**src/rtl/psone_pad.sv**
```systemverilog
// PlayStation digital-pad responder on the console ATT/CLK/CMD/DAT/ACK link.
// Answers the 01/42 poll with ID, 0x5A and two button bytes; reports motor bytes.
module psone_pad #(
  parameter logic [7:0] PAD_ID    = 8'h41,
  parameter int         ACK_DELAY = 150,
  parameter int         ACK_WIDTH = 100
) (
  input  logic        iCLK,
  input  logic        iRESET,
  input  logic        iATT,
  input  logic        iPCLK,
  input  logic        iCMD,
  input  logic [15:0] iBTN,
  output logic        oDAT,
  output logic        oACK,
  output logic        oPOLL,
  output logic [15:0] oMOTOR,
  output logic        oERR,
  output logic        oBUSY
);

  localparam int ACK_MAX = (ACK_DELAY > ACK_WIDTH) ? ACK_DELAY : ACK_WIDTH;
  localparam int CW      = $clog2(ACK_MAX + 1);
  localparam logic [CW-1:0] DELAY_LAST = CW'(ACK_DELAY - 1);
  localparam logic [CW-1:0] WIDTH_LAST = CW'(ACK_WIDTH - 1);
  localparam logic [CW-1:0] CNT_ONE    = CW'(1);

  typedef enum logic [2:0] {IDLE, SHIFT, ACK_WAIT, ACK_PULSE, IGNORE} state_t;

  // Bits [0],[1] synchronize the pin; bit [2] is the previous synchronized value for edge detection
  logic [2:0] attSync_q, pclkSync_q;
  logic [1:0] cmdSync_q;

  always_ff @(posedge iCLK or negedge iRESET) begin
    if (!iRESET) begin
      attSync_q  <= '1;
      pclkSync_q <= '1;
      cmdSync_q  <= '1;
    end else begin
      attSync_q  <= {attSync_q[1:0], iATT};
      pclkSync_q <= {pclkSync_q[1:0], iPCLK};
      cmdSync_q  <= {cmdSync_q[0], iCMD};
    end
  end

  logic attFall, attRise, pclkFall, pclkRise, cmdBit;
  assign attFall  = attSync_q[2] & ~attSync_q[1];
  assign attRise  = ~attSync_q[2] & attSync_q[1];
  assign pclkFall = pclkSync_q[2] & ~pclkSync_q[1];
  assign pclkRise = ~pclkSync_q[2] & pclkSync_q[1];
  assign cmdBit   = cmdSync_q[1];

  function automatic logic [7:0] txByte(input logic [2:0] idx, input logic [15:0] btn);
    case (idx)
      3'd0:    txByte = 8'hFF;
      3'd1:    txByte = PAD_ID;
      3'd2:    txByte = 8'h5A;
      3'd3:    txByte = ~btn[7:0];
      3'd4:    txByte = ~btn[15:8];
      default: txByte = 8'hFF;
    endcase
  endfunction

  state_t        state_q, state_d;
  logic [2:0]    bitCnt_q, bitCnt_d;
  logic [2:0]    byteIdx_q, byteIdx_d;
  logic [7:0]    txSr_q, txSr_d;
  logic [7:0]    rxSr_q, rxSr_d;
  logic [15:0]   btnLat_q, btnLat_d;
  logic [7:0]    motorLo_q, motorLo_d;
  logic [15:0]   motor_q, motor_d;
  logic [CW-1:0] ackCnt_q, ackCnt_d;
  logic          byteDone_q, byteDone_d;
  logic          dat_q, dat_d;
  logic          ack_q, ack_d;
  logic          poll_q, poll_d;
  logic          err_q, err_d;

  always_ff @(posedge iCLK or negedge iRESET) begin
    if (!iRESET) begin
      state_q    <= IDLE;
      bitCnt_q   <= '0;
      byteIdx_q  <= '0;
      txSr_q     <= 8'hFF;
      rxSr_q     <= '0;
      btnLat_q   <= '0;
      motorLo_q  <= '0;
      motor_q    <= '0;
      ackCnt_q   <= '0;
      byteDone_q <= 1'b0;
      dat_q      <= 1'b1;
      ack_q      <= 1'b1;
      poll_q     <= 1'b0;
      err_q      <= 1'b0;
    end else begin
      state_q    <= state_d;
      bitCnt_q   <= bitCnt_d;
      byteIdx_q  <= byteIdx_d;
      txSr_q     <= txSr_d;
      rxSr_q     <= rxSr_d;
      btnLat_q   <= btnLat_d;
      motorLo_q  <= motorLo_d;
      motor_q    <= motor_d;
      ackCnt_q   <= ackCnt_d;
      byteDone_q <= byteDone_d;
      dat_q      <= dat_d;
      ack_q      <= ack_d;
      poll_q     <= poll_d;
      err_q      <= err_d;
    end
  end

  // An ATT release overrides everything; a completed byte is judged the cycle after its last bit
  always_comb begin
    state_d    = state_q;
    bitCnt_d   = bitCnt_q;
    byteIdx_d  = byteIdx_q;
    txSr_d     = txSr_q;
    rxSr_d     = rxSr_q;
    btnLat_d   = btnLat_q;
    motorLo_d  = motorLo_q;
    motor_d    = motor_q;
    ackCnt_d   = ackCnt_q;
    byteDone_d = byteDone_q;
    dat_d      = dat_q;
    ack_d      = ack_q;
    poll_d     = 1'b0;
    err_d      = 1'b0;

    if (attRise) begin
      state_d    = IDLE;
      bitCnt_d   = '0;
      byteIdx_d  = '0;
      ackCnt_d   = '0;
      byteDone_d = 1'b0;
      dat_d      = 1'b1;
      ack_d      = 1'b1;
    end else begin
      case (state_q)
        IDLE: begin
          dat_d = 1'b1;
          ack_d = 1'b1;
          if (attFall) begin
            state_d    = SHIFT;
            byteIdx_d  = '0;
            bitCnt_d   = '0;
            txSr_d     = 8'hFF;
            btnLat_d   = iBTN;
            byteDone_d = 1'b0;
          end
        end
        SHIFT: begin
          if (byteDone_q) begin
            byteDone_d = 1'b0;
            if ((byteIdx_q == 3'd0 && rxSr_q != 8'h01) ||
                (byteIdx_q == 3'd1 && rxSr_q != 8'h42)) begin
              err_d   = 1'b1;
              state_d = IGNORE;
              dat_d   = 1'b1;
            end else if (byteIdx_q == 3'd4) begin
              motor_d = {rxSr_q, motorLo_q};
              poll_d  = 1'b1;
              state_d = IGNORE;
              dat_d   = 1'b1;
            end else begin
              if (byteIdx_q == 3'd3) motorLo_d = rxSr_q;
              state_d   = ACK_WAIT;
              ackCnt_d  = '0;
              byteIdx_d = byteIdx_q + 3'd1;
              txSr_d    = txByte(byteIdx_q + 3'd1, btnLat_q);
              dat_d     = 1'b1;
            end
          end else if (pclkFall) begin
            dat_d = txSr_q[bitCnt_q];
          end else if (pclkRise) begin
            rxSr_d[bitCnt_q] = cmdBit;
            bitCnt_d         = bitCnt_q + 3'd1;
            if (bitCnt_q == 3'd7) byteDone_d = 1'b1;
          end
        end
        ACK_WAIT: begin
          if (pclkFall) begin
            state_d = SHIFT;
            ack_d   = 1'b1;
            dat_d   = txSr_q[0];
          end else if (ackCnt_q == DELAY_LAST) begin
            state_d  = ACK_PULSE;
            ackCnt_d = '0;
            ack_d    = 1'b0;
          end else begin
            ackCnt_d = ackCnt_q + CNT_ONE;
          end
        end
        ACK_PULSE: begin
          if (pclkFall) begin
            state_d = SHIFT;
            ack_d   = 1'b1;
            dat_d   = txSr_q[0];
          end else if (ackCnt_q == WIDTH_LAST) begin
            state_d  = SHIFT;
            ackCnt_d = '0;
            ack_d    = 1'b1;
          end else begin
            ackCnt_d = ackCnt_q + CNT_ONE;
          end
        end
        IGNORE: begin
          dat_d = 1'b1;
          ack_d = 1'b1;
        end
        default: state_d = IDLE;
      endcase
    end
  end

  assign oDAT   = dat_q;
  assign oACK   = ack_q;
  assign oPOLL  = poll_q;
  assign oERR   = err_q;
  assign oMOTOR = motor_q;
  assign oBUSY  = (state_q != IDLE);

endmodule

```
**config.mk**
```make
export PLATFORM = asap7
export DESIGN_NAME = psone_pad
export DESIGN_NICKNAME = d
export VERILOG_FILES = /design/src/rtl/psone_pad.sv
export SDC_FILE = /design/constraint.sdc
export NUM_CORES = 1
export LEC_CHECK = 0
export BUFFER_PORTS_ARGS = -buffer_cell BUFx2_ASAP7_75t_R
export CAP_MARGIN = 20
export CORE_AREA = 1 1 11.6 22.2
export CORNER = TC
export CTS_BUF_LIST = BUFx8_ASAP7_75t_R
export DETAILED_ROUTE_END_ITERATION = 7
export DIE_AREA = 0 0 12.6 23.2
export GPL_TIMING_DRIVEN = 0
export HOLD_SLACK_MARGIN = 3.0
export PLACE_DENSITY = 0.56
export RECOVER_POWER = 100
export SYNTH_ARGS = -nofsm -noshare
export SYNTH_HDL_FRONTEND = slang
export SYNTH_SLANG_ARGS = --single-unit
```
**constraint.sdc**
```tcl
# times in ps, capacitances in fF
create_clock -name iCLK -period 340 [get_ports iCLK]
set_clock_uncertainty 15 [all_clocks]
set_input_delay 85 -clock iCLK [delete_from_list [all_inputs] [get_ports iCLK]]
set_output_delay 85 -clock iCLK [all_outputs]
set_load 2 [all_outputs]
```
Yosys cells after proc, flatten, opt, wreduce, memory -nomap -nowiden
Index checks and enable logic that the tools add are counted.

Register bits: 86. Bits of input ports: 21.

$add $sub $neg: 3. Magnitude comparators: 2. Equal/unequal tests: 34. Multiplexer cells: 68. Bitwise gates (word level): 15. Reduce and logical (&&, ||, !) cells: 26.

Operator list (number): 8-bit 2-to-1 mux (12); 3-bit 2-to-1 mux (18); 8-bit case mux with 4 select lines (1); 3-bit inequality test, second input constant (9); 1-bit 2-to-1 mux (26); 5-bit AND reduction (5); 8-bit case mux with 3 select lines (1); 6-bit AND reduction (3); 8-bit inverter (2); 8-bit case mux with 2 select lines (1); 3-bit by 2-bit equality test with 1-bit output, second input constant (5); 3-bit case mux with 5 select lines (1); 3-bit equality test, second input constant (4); 4-bit inequality test, second input constant (3); 3-bit case mux with 2 select lines (2); 4-bit nonzero test (3); 2-bit inequality test, second input constant (5); 3-bit by 1-bit equality test with 1-bit output, second input constant (3); 1-bit inverter (9); 3-bit AND reduction (3); 8-bit by 1-bit adder with 8-bit output, second input constant (1); 8-bit bitwise mux (1); 8-bit by 7-bit equality test with 1-bit output, second input constant (1); 8-bit equality test, second input constant (1); 18 further kinds (28).

Logic depth before layout (Yosys ltp)
Gate-level depths: netlist (run 1).

Word-level depth: 7. Gate-level depth with buffers: 8. Gate-level depth less buffers: 5.

Worst setup path after synthesis (run 1)
No wires, ideal clock.

Path kind: flip-flop to flip-flop. Start: reg state_q[2]. End: reg rxSr_q[6]. Library setup time: 26.0 ps. Arrival: 275.7 ps. Data required time: 299.0 ps. Slack: 23.2 ps. Cell stages (with the launch flop): 9. Buffers on the path: 3. Period minus slack after synthesis: 316.8 ps. Cells stage by stage: DFFASRHQNx1 > BUFx3 > AND2x2 > OA211x2 > BUFx2 > AND3x1 > BUFx2 > AND3x1 > AOI21x1.

Cells in the longest elaborated chain, start to end: 2.

RTL lines: from (decl) (line 64) `state_t state_q, state_d;`; from (signal assigned) (line 96) `state_q <= state_d;`; 3-bit by 1-bit equality test with 1-bit output (line 139) `case (state_q)`; 5-bit AND reduction (no line); to (signal assigned) (line 100) `rxSr_q <= rxSr_d;`; to (decl) (line 68) `logic [7:0] rxSr_q, rxSr_d;`.

Every way passes these cells. A chain may end at the register's enable or synchronous reset.

Worst setup path in the final report (run 1)
Start: reg byteIdx_q[1]. End: reg txSr_q[0].

Cells in the longest elaborated chain, start to end: 7. Elaborated cells on any way between the ends: 19. Those cells by class: 1 x add/sub; 8 x eq/ne; 5 x mux; 5 x reduce/logical.

RTL lines: from (decl) (line 66) `logic [2:0] byteIdx_q, byteIdx_d;`; from (signal assigned) (line 98) `byteIdx_q <= byteIdx_d;`; 3-bit by 1-bit adder with 3-bit output (line 170) `txSr_d = txByte(byteIdx_q + 3'd1, btnLat_q);`; 3-bit equality test, or another cell as far along (line 54) `case (idx)`; 8-bit case mux with 4 select lines (line 54); 8-bit 2-to-1 mux (line 160) `end else if (byteIdx_q == 3'd4) begin`; 8-bit 2-to-1 mux (line 155) `if ((byteIdx_q == 3'd0 && rxSr_q != 8'h01) ||`; 8-bit 2-to-1 mux (line 153) `if (byteDone_q) begin`; 8-bit case mux with 2 select lines (line 139); to (signal assigned) (line 99) `txSr_q <= txSr_d;`; to (decl) (line 67) `logic [7:0] txSr_q, txSr_d;`.

Several ways; a longest one is shown, not always the timed one. The select of a mux whose other input is x is not followed.

==> results.toml, run 1 <==
[setup_path]
end_kind = "flip-flop"
required_ps = 359
crit_slowest_cell = "DFFASRHQNx1"
path_cells = "BUFx2 -> AND2x2 -> OA31x2 -> AOI211x1 -> AND5x1 -> BUFx3 -> AOI22x1"
arrival_ps = 345
path_max_fanout = 9
path_class = "reg -> reg"
start_kind = "flip-flop"
critical-path-max-stage-delay_ps = 55

[place]
io_buffers = 41
place.gp.congestion = 0.524
post-place-ws_ps = 0.0976
hpwl_um = 923
dp.cells = 724

[route]
drcViolationCount = 0
dr.pass1.iters = 4
drt_iter0_markers = 98
ant_nets = 0
vias = 4380
vias_per_cell = 5.91
drt_wl_total_mm = 1.21
routedWlPerCell_um = 1.64

[synthesis]
synth_top_area_share_pct = 50.0
yosysTopAreaCell = "DFFASRHQNx1"
ys.flop_type = "DFFASRHQNx1"
async_flop_share_pct = 100
syn_inst = 440
synth.area.top_cells = "DFFASRHQNx1 (50%), NAND2x1 (5.6%), AO21x1 (4.8%)"
yosysWarnings = 1
ys_seq_elements = 86
ys_types = 33
syn_area_um2 = 65.2
avgSynthCellArea_um2 = 0.148
synth-seq-area-share_pct = 50.0

[timing]
max_clock_freq_mhz = 3070
tightest_slew_ps = 154
hold_violations = 0
setup_viol = 0
fin_crit_ps = 326
slew_violations = 0
slew_headroom_pct = 51.8
setup_slack_ps = 13.8
period_share_pct = 95.9
rsz0062_at_grt = "false"
hold_ws_ps = 14.7

[clocking]
clk_pin_slew_ps = 18
cts_buffers = 9
clock_latency_ps = 55
cts_tree = "done"
clock_path_buffers = 2
root_buffer = "BUFx8"
htreeDepth = 3
cts_sinks = 86

[finish]
areaGrowthSynthToFinish_pct = 21.3
antenna_cells = 0
fill_cells = 1112
regArea_um2 = 32.6
final_cell_count_no_fill = 741
fin_nets = 601
multi_input_area_um2 = 28.0
layout-drive-gt1-share_pct = 27.0

[outcome]
status = "finished clean"

[die]
dieArea_um2 = 292
die_w_um = 12.6
initial_utilization_pct = 29.4
fp.dieH_um = 23.2
rows = 78
io_pins = 42
coreArea_um2 = 222

[global_route]
grt_pass1_wl_mm = 2.01
grt_pass1_vias = 4086
grt_max_degree = 35
grt-ovfl-total = 0
grt_util_all_layers_pct = 5.25

[power_and_ir_drop]
power.share.switching_pct = 36.1
powerDensity_nw_per_um2 = 10300
power_switching_mw = 0.295
p_comb_share_pct = 35.8
clkPwrFrac_pct = 26.5
p_int_mw = 0.522
seqPwrFrac_pct = 37.7
leakage_nw = 57.4
vdd_drop_max_v = 0.00486

[worst_hold_path]
min_path_type = "in -> reg"

[flow_run]
cap_violations = 0
==> cell usage in the layout (no fill, tap or decap), types with 4 or more instances in the layout <==
master and count:
TIEHIx1 86, DFFASRHQNx1 86, AO22x1 9, AND4x1 7, OR4x1 8, OA211x2 10, AOI21x1 20, NAND2x1 42
OA21x2 24, AO32x1 11, AND3x1 14, BUFx8 10, AND2x2 30, NOR2x1 19, BUFx2 60, AO21x1 36
INVx1 56, OR2x2 4, OR3x1 11, AOI22x1 9, BUFx3 5
==> cell type report <==
class                   count  share of cell area (%)
tie cells                  86                    4.75
inverters                  55                    3.04
clock inverters             6                   0.571
multi-input cells         273                    35.4
repair buffers             44                    4.39
clock buffers              10                    2.21
plain buffers              25                    2.65
flip-flops and latches     86                    41.2
well taps                 156                    5.75
==> worst max-delay path, delay by kind of cell, from the launching register on <==
family | cells | cell delay, ps
DFF | 1 | 55
and+or+nand+nor | 2 | 71
buffers and inverters | 2 | 65
AOI/OAI and AO/OA | 3 | 96
==> per-stage QoR <==
| step | area, µm² | power [mW] | setup TNS, ps | utilization [%] |
|---|---|---|---|---|
| 2_1_floorplan | 68.9 | 0.560 | 0 | - |
| 3_3_place_gp | 76.5 | 0.604 | -97.1 | 34.5 |
| 3_5_place_dp | 77.1 | 0.608 | 0 | 34.8 |
| 4_1_cts | 79.4 | 0.824 | 0 | 35.8 |
| 5_1_grt | 79.1 | 0.849 | 0 | 35.7 |
| 6_report | 79.1 | 0.817 | 0 | 35.7 |
==> power groups by stage <==
stage	Combinational (mW)	Clock, mW	Sequential (mW)
after global routing	0.308	0.229	0.311
after detailed placement	0.293	0	0.315
after floorplan	0.251	0	0.309
after global placement	0.289	0	0.315
after CTS	0.294	0.221	0.309
final	0.293	0.216	0.308
==> worst paths after layout <==
kind | from | endpoint | slack (ps) | depth (start not counted)
worst max-delay path | byteIdx_q[1]$_DFFE_PN0P_ | txSr_q[0]$_DFFE_PN1P_ | 14 | 7
min in group asynchronous | iRESET | oPOLL$_DFF_PN0_ | 40 | 1
worst min-delay path | iCMD | cmdSync_q[0]$_DFF_PN1_ | 15 | 1
worst max register to register | byteIdx_q[1]$_DFFE_PN0P_ | txSr_q[0]$_DFFE_PN1P_ | 14 | 7
worst min register to register | pclkSync_q[0]$_DFF_PN1_ | pclkSync_q[1]$_DFF_PN1_ | 32 | 1
max in group asynchronous | iRESET | attSync_q[0]$_DFF_PN1_ | 65 | 3
==> routing by layer <==
layer	GRT usage, %	wire, µm
M2	11.6	480
M3	10.6	620
M4	1.73	86
M5	1.73	26
M6	0	0
M7	0	0
==> cells by family (layout without fill, tap and decap cells) <==
| kind of cell | Yosys count | in the layout | share of synthesized area (%) |
|---|---|---|---|
| simple gates | 144 | 144 | 20.6 |
| compound gates | 129 | 129 | 22.4 |
| flops | 86 | 86 | 50.0 |
| buf+inv | 80 | 140 | 6.95 |
| other cells | 1 | 86 | 0.0671 |
==> Yosys cell counts (2+ instances only) <==
cell type     n
AO32x1       11
AOI22x1       9
AND4x1        7
NAND2x1      42
AOI211x1      2
BUFx3         4
OR4x1         8
BUFx2        18
NOR3x1        3
AND3x1       14
INVx2         2
AO22x1        9
OR2x2         4
OR5x1         2
OA31x2        2
OAI21x1       3
AND2x2       30
BUFx6f        3
INVx1        53
OA21x2       24
DFFASRHQNx1  86
AO21x1       36
AOI21x1      20
OA211x2      10
NOR2x1       19
OR3x1        11
AND5x1        2
==> state kept, by name, summed over array words and instances (netlist names), 3 cells and up <==
signal and count:
byteIdx_q 3, motorLo_q 8, txSr_q 8, btnLat_q 16
bitCnt_q 3, attSync_q 3, oMOTOR 16, ackCnt_q 8
pclkSync_q 3, state_q 3, rxSr_q 8
==> repair_timing <==
item | CTS | global route
resized for setup | 0 | 0
hold buffers | 0 | 0
setup buffers | 1 | 0
setup endpoints to repair | 1 | 0
No activity file was read; power rests on OpenSTA's default activity.
==> inputs of run 2 (changes only) <==
--- a/config.mk
+++ b/config.mk
@@ -5,13 +5,14 @@
 export SDC_FILE = /design/constraint.sdc
 export NUM_CORES = 1
 export LEC_CHECK = 0
+export ABC_AREA = 1
 export BUFFER_PORTS_ARGS = -buffer_cell BUFx2_ASAP7_75t_R
 export CAP_MARGIN = 20
-export CORE_AREA = 1 1 11.6 22.2
+export CORE_AREA = 1 1 12.3 23.6
 export CORNER = TC
 export CTS_BUF_LIST = BUFx8_ASAP7_75t_R
 export DETAILED_ROUTE_END_ITERATION = 7
-export DIE_AREA = 0 0 12.6 23.2
+export DIE_AREA = 0 0 13.3 24.6
 export GPL_TIMING_DRIVEN = 0
 export HOLD_SLACK_MARGIN = 3.0
 export PLACE_DENSITY = 0.56
==> run 2 against run 1 <==
Count of clock-buffer cells in the layout is 1 lower. Sequential power is 22% higher. Utilization is 0.83 points lower. Critical path depth is 4 lower. Hold slack worse by 2.1 ps. Clock power is 3% lower. Largest power group is now combinational logic. Highest routed layer unchanged.
==> results.toml, run 2 <==
[global_route]
grt_pass1_wl_mm = 2.23
grt_max_degree = 41
grt_pass1_vias = 4527
grt_util_all_layers_pct = 5.38
grt-ovfl-total = 0

[route]
vias = 4524
drt_iter0_markers = 38
dr.pass1.iters = 4
routedWlPerCell_um = 1.59
ant_nets = 0
drt_wl_total_mm = 1.32
drcViolationCount = 0
vias_per_cell = 5.42

[power_and_ir_drop]
vdd_drop_max_v = 0.00508
p_int_mw = 0.664
leakage_nw = 61.5
powerDensity_nw_per_um2 = 14000
clkPwrFrac_pct = 17.1
p_comb_share_pct = 52.4
power.share.switching_pct = 46.0
seqPwrFrac_pct = 30.5
power_switching_mw = 0.566

[timing]
slew_headroom_pct = 39.4
tightest_slew_ps = 194
fin_crit_ps = 326
setup_viol = 0
hold_ws_ps = 12.6
hold_violations = 0
max_clock_freq_mhz = 3060
rsz0062_at_grt = "false"
tns_ps = 0
slew_violations = 0
period_share_pct = 96.0

[finish]
fill_cells = 1273
antenna_cells = 0
final_cell_count_no_fill = 834
design_area_um2 = 87.7
layout_commonest_cell = "NAND2x1"
final_util_pct = 34.9
layout_common_cells = "NAND2x1 (88), DFFASRHQNx1 (86), TIEHIx1 (86)"
fin_nets = 685
layout-drive-gt1-share_pct = 21.9
areaGrowthSynthToFinish_pct = 18.2

[synthesis]
yosysTopAreaCell = "DFFASRHQNx1"
synth-seq-area-share_pct = 43.9
async_flop_share_pct = 100
ys.flop_type = "DFFASRHQNx1"
ys_top_cells_by_count = "NAND2x1 (88), DFFASRHQNx1 (86), INVx1 (65), NOR2x1 (47), OAI21x1 (38)"
syn_inst = 524
avgSynthCellArea_um2 = 0.142
ys_seq_elements = 86
ys_types = 31
syn_area_um2 = 74.2
synth.area.top_cells = "DFFASRHQNx1 (44%), NAND2x1 (10%), OAI21x1 (6.0%)"
synth_top_area_share_pct = 43.9
yosysWarnings = 1
synth.most_common_cell = "NAND2x1"

[die]
fp.dieH_um = 24.6
dieArea_um2 = 327
initial_utilization_pct = 29.5
coreArea_um2 = 252
die_w_um = 13.3
io_pins = 42
rows = 83

[worst_hold_path]
min_path_type = "in -> async"

[clocking]
postCtsSetupRepairBufs = 0
cts_buffers = 9
holdBufCountCts = 0
clk_pin_slew_ps = 18
cts_sinks = 86
cts_tree = "done"
cts_resized = 0
clock_latency_ps = 57
clock_path_buffers = 2
htreeDepth = 3
root_buffer = "BUFx8"

[place]
hpwl_mm = 1.04
place.gp.congestion = 0.525
io_buffers = 41
placed_cell_area_um2 = 86.6
dp.cells = 818

[setup_path]
r2r_start = "state_q[1]$_DFFE_PN0P_"
startpoint = "state_q[1]$_DFFE_PN0P_"
arrival_ps = 226
end_kind = "output pin"
start_kind = "flip-flop"
path_max_fanout = 5
path_class = "reg -> out"
required_ps = 240

[outcome]
status = "finished clean"

[flow_run]
cap_violations = 0
==> run 2: kinds of logic (layout without fill, tap and decap cells) <==
kind of cell              Yosys count  after routing  synth area share [%]
AOI/OAI and AO/OA                 122            122                  17.9
xor gates and xnor gates            4              4                 0.864
buffers and inverters              97            156                  8.55
DFF                                86             86                  43.9
other                               1             86                0.0589
and+or+nand+nor                   214            214                  28.7
==> run 2: final timing paths <==
check                                          end  slack, ps  cells past startpoint
setup / recovery                             oBUSY         14                      3
hold / removal             ackCnt_q[3]$_DFFE_PN0P_         13                      1
setup reg to reg           ackCnt_q[4]$_DFFE_PN0P_         18                      9
hold reg to reg             cmdSync_q[1]$_DFF_PN1_         31                      1
max in group asynchronous    txSr_q[5]$_DFFE_PN1P_        125                      2
min in group iCLK           cmdSync_q[0]$_DFF_PN1_         13                      1
==> run 2: metrics by stage <==
| stage | power (mW) | worst slack (ps) |
|---|---|---|
| after floorplan | 0.952 | 46.1 |
| after global placement | 1.04 | -14.7 |
| after detailed placement | 1.04 | 14.7 |
| after CTS | 1.25 | 11.4 |
| after global routing | 1.29 | 3.05 |
| final | 1.23 | 13.6 |
==> run 2: worst max-delay path, stage by stage (launching register included) <==
cell and delay, ps:
DFFASRHQNx1 86, AND2x2 45, NAND2x1 15, BUFx2 24
==> run 2: final cells by class <==
class	instances	area (µm²)	area share (%)
plain buffers	24	2.60	2.96
clock buffers	9	1.57	1.79
clock inverters	6	0.481	0.548
inverters	73	3.43	3.91
multi-input cells	340	35.2	40.1
flip-flops and latches	86	32.6	37.2
well taps	166	4.84	5.52
tie cells	86	3.76	4.29
repair buffers	44	3.28	3.74
==> run 2: metal layers <==
layer / track usage (%) / up-vias / routed length [µm]
M1: - / 1855 / -
M2: 9.77 / 2528 / 444
M3: 12.5 / 124 / 783
M4: 1.55 / 17 / 61
M5: 2.18 / 0 / 34
M6: 0 / 0 / 0
M7: 0 / - / 0
==> run 2: power by group through the flow <==
stage	sequential [mW]	clock (mW)	combinational [mW]
floorplan	0.376	0	0.576
global placement	0.383	0	0.653
detailed placement	0.383	0	0.657
CTS	0.376	0.215	0.659
global route	0.380	0.226	0.683
finish	0.375	0.210	0.644
